**src/rtl/dmem_lsu_pkg.sv**
```systemverilog
// rtl/dmem_lsu_pkg.sv - shared core types for the MEM-stage load/store unit
package dmem_lsu_pkg;

    typedef enum logic [1:0] {
        IDLE = 2'd0,
        REQ  = 2'd1,
        WAIT = 2'd2,
        DONE = 2'd3
    } lsu_state_t;

    localparam logic [2:0] F3_B  = 3'b000;
    localparam logic [2:0] F3_H  = 3'b001;
    localparam logic [2:0] F3_W  = 3'b010;
    localparam logic [2:0] F3_BU = 3'b100;
    localparam logic [2:0] F3_HU = 3'b101;

    // MEM-stage request as presented by the pipeline
    typedef struct packed {
        logic        op_valid;
        logic        op_store;
        logic [2:0]  funct3;
        logic [31:0] addr;
        logic [31:0] wdata;
    } mem_op_t;

    // Width code must exist for the direction, and halves/words must be naturally aligned
    function automatic logic access_legal(input logic store, input logic [2:0] f3, input logic [1:0] lo);
        logic width_ok;
        logic align_ok;
        if (store) width_ok = (f3 inside {F3_B, F3_H, F3_W});
        else       width_ok = (f3 inside {F3_B, F3_H, F3_W, F3_BU, F3_HU});
        case (f3)
            F3_H, F3_HU: align_ok = (lo[0] == 1'b0);
            F3_W:        align_ok = (lo == 2'b00);
            default:     align_ok = 1'b1;
        endcase
        return width_ok && align_ok;
    endfunction

endpackage

```
**src/rtl/dmem_lsu_if.sv**
```systemverilog
// rtl/dmem_lsu_if.sv - data memory request/response bus
interface dmem_lsu_if;
    logic        req;
    logic        we;
    logic [31:0] addr;
    logic [3:0]  wstrb;
    logic [31:0] wdata;
    logic        gnt;
    logic        rvalid;
    logic [31:0] rdata;

    modport master (output req, we, addr, wstrb, wdata, input gnt, rvalid, rdata);
    modport slave  (input req, we, addr, wstrb, wdata, output gnt, rvalid, rdata);
endinterface

```
**src/rtl/dmem_lsu_store_align.sv**
```systemverilog
// rtl/dmem_lsu_store_align.sv - byte-lane strobe and data replication for stores
module store_align
    import dmem_lsu_pkg::*;
(
    input  logic        store,
    input  logic [2:0]  funct3,
    input  logic [1:0]  addr_lo,
    input  logic [31:0] wdata,
    output logic [3:0]  wstrb,
    output logic [31:0] wdata_lane
);

    // Loads carry no strobes; stores replicate the source across lanes so any lane pick works
    always_comb begin
        wstrb      = 4'b0000;
        wdata_lane = 32'h0;
        if (store) begin
            case (funct3)
                F3_B: begin
                    wstrb      = 4'b0001 << addr_lo;
                    wdata_lane = {4{wdata[7:0]}};
                end
                F3_H: begin
                    wstrb      = 4'b0011 << {addr_lo[1], 1'b0};
                    wdata_lane = {2{wdata[15:0]}};
                end
                F3_W: begin
                    wstrb      = 4'b1111;
                    wdata_lane = wdata;
                end
                default: begin
                    wstrb      = 4'b0000;
                    wdata_lane = 32'h0;
                end
            endcase
        end
    end

endmodule

```
**src/rtl/dmem_lsu.sv**
```systemverilog
// rtl/dmem_lsu.sv - MEM-stage load/store unit with bus timeout
module dmem_lsu
    import dmem_lsu_pkg::*;
#(
    parameter int unsigned TIMEOUT_CYCLES = 255
) (
    input  logic        clk,
    input  logic        rst_n,
    input  logic        op_valid,
    input  logic        op_store,
    input  logic [2:0]  funct3,
    input  logic [31:0] addr,
    input  logic [31:0] wdata,
    dmem_lsu_if.master  bus,
    output logic        stall,
    output logic        done,
    output logic [31:0] ld_data,
    output logic        misaligned,
    output logic        bus_err
);

    localparam logic [7:0] TIMEOUT_LIM = 8'(TIMEOUT_CYCLES);

    mem_op_t     op;
    lsu_state_t  state;
    logic [7:0]  cnt;
    logic [1:0]  byte_off;
    logic        legal;
    logic        accept;
    logic        timeout;
    logic [3:0]  strb_fmt;
    logic [31:0] wdata_fmt;

    assign op = '{op_valid, op_store, funct3, addr, wdata};

    assign legal      = access_legal(op.op_store, op.funct3, op.addr[1:0]);
    assign accept     = (state == IDLE) && op.op_valid && legal;
    assign misaligned = (state == IDLE) && op.op_valid && !legal;
    assign stall      = (state == REQ) || (state == WAIT) || accept;

    // Abort only when the bus has made no progress in the last allowed cycle
    assign timeout = (((state == REQ) && !bus.gnt) || ((state == WAIT) && !bus.rvalid))
                     && ((cnt + 8'd1) == TIMEOUT_LIM);
    assign bus_err = timeout;

    store_align u_store_align (
        .store      (op.op_store),
        .funct3     (op.funct3),
        .addr_lo    (op.addr[1:0]),
        .wdata      (op.wdata),
        .wstrb      (strb_fmt),
        .wdata_lane (wdata_fmt)
    );

    // Access sequencer: accept, hold request until grant, await read data, one-cycle completion
    always_ff @(posedge clk or negedge rst_n) begin
        if (!rst_n) begin
            state     <= IDLE;
            cnt       <= 8'd0;
            byte_off  <= 2'b00;
            bus.req   <= 1'b0;
            bus.we    <= 1'b0;
            bus.addr  <= 32'h0;
            bus.wstrb <= 4'b0000;
            bus.wdata <= 32'h0;
            done      <= 1'b0;
            ld_data   <= 32'h0;
        end else begin
            done <= 1'b0;
            case (state)
                IDLE: begin
                    if (accept) begin
                        state     <= REQ;
                        cnt       <= 8'd0;
                        byte_off  <= op.addr[1:0];
                        bus.req   <= 1'b1;
                        bus.we    <= op.op_store;
                        bus.addr  <= {op.addr[31:2], 2'b00};
                        bus.wstrb <= strb_fmt;
                        bus.wdata <= wdata_fmt;
                    end
                end
                REQ: begin
                    cnt <= cnt + 8'd1;
                    if (timeout) begin
                        state   <= DONE;
                        done    <= 1'b1;
                        bus.req <= 1'b0;
                        ld_data <= 32'h0;
                    end else if (bus.gnt) begin
                        bus.req <= 1'b0;
                        if (bus.we) begin
                            state <= DONE;
                            done  <= 1'b1;
                        end else begin
                            state <= WAIT;
                        end
                    end
                end
                WAIT: begin
                    cnt <= cnt + 8'd1;
                    if (timeout) begin
                        state   <= DONE;
                        done    <= 1'b1;
                        ld_data <= 32'h0;
                    end else if (bus.rvalid) begin
                        state   <= DONE;
                        done    <= 1'b1;
                        ld_data <= bus.rdata >> {byte_off, 3'b000};
                    end
                end
                DONE: begin
                    state <= IDLE;
                end
                default: begin
                    state <= IDLE;
                end
            endcase
        end
    end

endmodule

```
**src/flat_wrapper.sv**
```systemverilog
// flat-port wrapper written by rule: the top's interface ports become plain ports
module dmem_lsu_flat import dmem_lsu_pkg::*;
#(
    parameter int unsigned TIMEOUT_CYCLES = 255
)
  (clk, rst_n, op_valid, op_store, funct3, addr, wdata, stall, done, ld_data, misaligned, bus_err, bus_req, bus_we, bus_addr, bus_wstrb, bus_wdata, bus_gnt, bus_rvalid, bus_rdata);
  dmem_lsu_if bus_i ();
  input  logic clk;
  input  logic rst_n;
  input  logic op_valid;
  input  logic op_store;
  input  logic [2:0] funct3;
  input  logic [31:0] addr;
  input  logic [31:0] wdata;
  output logic stall;
  output logic done;
  output logic [31:0] ld_data;
  output logic misaligned;
  output logic bus_err;
  output wire logic [$bits(bus_i.req)-1:0] bus_req;
  output wire logic [$bits(bus_i.we)-1:0] bus_we;
  output wire logic [$bits(bus_i.addr)-1:0] bus_addr;
  output wire logic [$bits(bus_i.wstrb)-1:0] bus_wstrb;
  output wire logic [$bits(bus_i.wdata)-1:0] bus_wdata;
  input wire logic [$bits(bus_i.gnt)-1:0] bus_gnt;
  input wire logic [$bits(bus_i.rvalid)-1:0] bus_rvalid;
  input wire logic [$bits(bus_i.rdata)-1:0] bus_rdata;
  assign bus_req = bus_i.req;
  assign bus_we = bus_i.we;
  assign bus_addr = bus_i.addr;
  assign bus_wstrb = bus_i.wstrb;
  assign bus_wdata = bus_i.wdata;
  assign bus_i.gnt = bus_gnt;
  assign bus_i.rvalid = bus_rvalid;
  assign bus_i.rdata = bus_rdata;
  dmem_lsu #(.TIMEOUT_CYCLES(TIMEOUT_CYCLES)) u_core (.clk(clk), .rst_n(rst_n), .op_valid(op_valid), .op_store(op_store), .funct3(funct3), .addr(addr), .wdata(wdata), .bus(bus_i), .stall(stall), .done(done), .ld_data(ld_data), .misaligned(misaligned), .bus_err(bus_err));
endmodule
```
**config.mk**
```make
export PLATFORM = asap7
export DESIGN_NAME = dmem_lsu_flat
export DESIGN_NICKNAME = d
export VERILOG_FILES = /design/src/rtl/dmem_lsu_pkg.sv /design/src/rtl/dmem_lsu_if.sv /design/src/rtl/dmem_lsu_store_align.sv /design/src/rtl/dmem_lsu.sv /design/src/flat_wrapper.sv
export SDC_FILE = /design/constraint.sdc
export NUM_CORES = 1
export LEC_CHECK = 0
export BUFFER_PORTS_ARGS = -buffer_cell BUFx3_ASAP7_75t_R
export CORE_AREA = 1 1 17.9 18.1
export CORNER = TC
export CTS_CLUSTER_DIAMETER = 5
export CTS_CLUSTER_SIZE = 16
export DETAILED_ROUTE_END_ITERATION = 6
export DIE_AREA = 0 0 18.9 19.1
export HOLD_SLACK_MARGIN = 5.0
export PLACE_DENSITY_LB_ADDON = 0.12
export SLEW_MARGIN = 15
export SYNTH_ARGS = -nofsm -noshare
export SYNTH_HDL_FRONTEND = slang
export SYNTH_SLANG_ARGS = --single-unit
```
**constraint.sdc**
```tcl
# times in ps, capacitances in fF
create_clock -name clk -period 344 [get_ports clk]
set_input_delay 51.6 -clock clk [delete_from_list [all_inputs] [get_ports clk]]
set_output_delay 51.6 -clock clk [all_outputs]
set_load 1 [all_outputs]
```
==> impl_metrics.ini <==
[status]
outcome = completed

[finish]
diodes = 0
final_layout_size_suffix_gt1_share_pct = 49.2
syn2layout_area_growth_pct = 45.6
final_nets = 1142
finalNonFillerCells = 1176

[yosys]
yosys_warnings = 1
ys.flop_type = DFFASRHQNx1
synth_adder_area_share_pct = 0
synth-compound-area-share_pct = 25.3
ys_ff_latch = 113
synth-simple-area-share_pct = 13.3
synth_cell_types = 32
synth_cells = 601
synth_comb_area_leader = compound AO/OA/AOI/OAI gates
synthXorXnorAreaFrac_pct = 0.758
ys_seq_area_share_pct = 50.6
synth_area_um2 = 84.6
avgSynthCellArea_um2 = 0.141
synthArstFlopShare_pct = 100

[grt]
grt_pass1_vias = 6936
grt_pass1_wl_um = 3620
track_usage_pct = 7.93
grt_max_degree = 56
grt_overflow_total = 0

[placed_design]
port_buffers = 208
dp_cells = 1028
hpwl_um = 1670
gp_congestion = 0.532

[cts]
clkSinkCount = 113
cts_buffers = 17
htree_levels = 4
cts_root_buffer = BUFx4
clkSlewWorstSetupHoldPaths_ps = 15
cts_tree = done
clk_latency_ps = 84
clockBufferDepth = 2

[drt]
ant_nets = 0
wire_per_inst_um = 2.00
first_iter_violations = 147
dr.pass1.iters = 3
wl_um = 2350
drc = 0
vias = 7227
viasPerCell = 6.15

[floorplan]
die_area_um2 = 361
die-height_um = 19.1
row_count = 63
start_util_pct = 29.5
core_area_um2 = 287
ios = 211
fp.dieW_um = 18.9

[timing]
finClkSkew_ps = 5.79
report.final.hold_viol_count = 0
fin_tns_setup_ps = 0
slew_viol_final = 0
fin_crit_ps = 332
fmax_ghz = 3.01
whs_ps = 10.8
slew_headroom_pct = 56.1
tightest_slew_ps = 140
post-route-period-util_pct = 96.5
finalSetupViolations = 0

[setup_path]
reg2regPathDepth = 5
cp_max_fo = 4
rr_endpoint = u_core.ld_data[21]
r2r_setup_slack_ps = 35
crit_path_start_kind = flip-flop
arrival_ps = 280
crit_required_ps = 292
endpoint_kind = output port
crit_start = u_core.cnt[2]
worstReg2RegStart = u_core.cnt[2]
criticalPathCategory = reg2out

[worst_hold_path]
min_to = u_core.ld_data[29]
min-delay-start = bus_rdata[29]
whs_path_depth = 3
min_path_type = in2reg

[pwr]
peakVddDrop_uv = 4030
p_per_area_mw_per_mm2 = 17000
p_leak_nw = 94.1

[run]
cap_violations = 0
cell families after synthesis:
family,Yosys count
other cells,2
compound gates,203
simple gates,126
buf+inv,153
flops,113
xor+xnor,4
critical path: stages, from the launching register on:
cell and delay (ps):
DFFASRHQNx1 72, OR3x1 38, OR3x1 31, AO21x2 30, INVx2 8, BUFx3 16
how the worst max path moves through the flow:
stage                     cells after the start                  to  slack, ps
after floorplan                               6  u_core.ld_data[10]         78
after global placement                        5  u_core.ld_data[22]         41
after detailed placement                      5  u_core.ld_data[21]         39
after CTS                                     5             bus_err        0.3
after global routing                          6               stall       -0.1
final                                         5             bus_err         12
what timing repair did:
item,in CTS,in global routing
resized for setup,0,2
setup buffers,3,6
hold endpoints to repair,96,10
hold buffers,97,10
setup endpoints to repair,2,2
pin swaps,0,3
per-stage QoR:
| stage | total power [mW] | utilization (%) | setup slack [ps] | cell area (um^2) |
|---|---|---|---|---|
| after floorplan | 1.32 | - | 77.5 | 89.6 |
| after global placement | 1.67 | 38.3 | 41.2 | 110 |
| after detailed placement | 1.67 | 38.3 | 39.2 | 110 |
| after CTS | 2.10 | 42.5 | 0.306 | 122 |
| after global routing | 2.18 | 43.0 | -0.144 | 123 |
| final | 2.10 | 43.0 | 12.1 | 123 |
registers in the layout, indices dropped and copies added (netlist names):
name              flops
u_core.ld_data       32
u_core.bus.req        1
u_core.bus.addr      30
u_core.byte_off       2
u_core.bus.we         1
u_core.cnt            8
u_core.state          2
u_core.done           1
u_core.bus.wdata     32
u_core.bus.wstrb      4
power by group:
group | internal (mW) | switching [mW]
sequential | 0.597 | 0.0577
combinational | 0.580 | 0.446
clock | 0.244 | 0.170
Yosys cell counts (all sizes together), types with 6 or more instances:
cell	instances	share of area [%]
AND2	81	8.4
AND3	12	1.2
AO21	113	12
AO22	41	6.8
AO32	26	3.6
BUF	35	3.7
DFFASRHQN	113	51
INV	118	6.1
NAND2	7	0.72
OA21	6	0.72
OA211	13	1.8
OR2	9	0.93
OR3	7	0.72
metal layers:
layer | vias to the layer above | track usage, % | part of all wire [%] | routed length, um
M3 | 406 | 15.4 | 46 | 1090
M7 | - | 0 | 0 | 0
M1 | 2757 | - | - | -
M5 | 0 | 2.74 | 4.9 | 115
M2 | 3927 | 17.5 | 40 | 937
M4 | 137 | 3.27 | 8.8 | 207
M6 | 0 | 0 | 0 | 0
final cells by class:
| cell class | instances | area [um^2] |
|---|---|---|
| repair buffers | 339 | 28.4 |
| tie cells | 115 | 5.03 |
| multi-input cells | 333 | 33.4 |
| well taps | 126 | 3.67 |
| flip-flops and latches | 113 | 42.8 |
| inverters | 118 | 5.21 |
| clock inverters | 9 | 0.700 |
| clock buffers | 23 | 4.01 |
| fillers | 1580 | 163 |
cells in the final DEF (no fill, tap or decap), drive strengths merged:
cell type / netlist / routed
AND2: 81 / 81
AND3: 12 / 12
AND4: 1 / 1
AO21: 113 / 113
AO22: 41 / 41
AO221: 1 / 1
AO32: 26 / 26
AOI211: 1 / 1
BUF: 35 / 362
DFFASRHQN: 113 / 113
INV: 118 / 127
NAND2: 7 / 7
NAND3: 1 / 1
NOR2: 4 / 4
NOR3: 1 / 1
OA21: 6 / 6
OA211: 13 / 13
OAI21: 2 / 2
OR2: 9 / 9
OR3: 7 / 7
OR4: 3 / 3
TIEHI: 1 / 113
TIELO: 1 / 2
XNOR2: 1 / 1
XOR2: 3 / 3
Power figures use the tool's default switching activity.
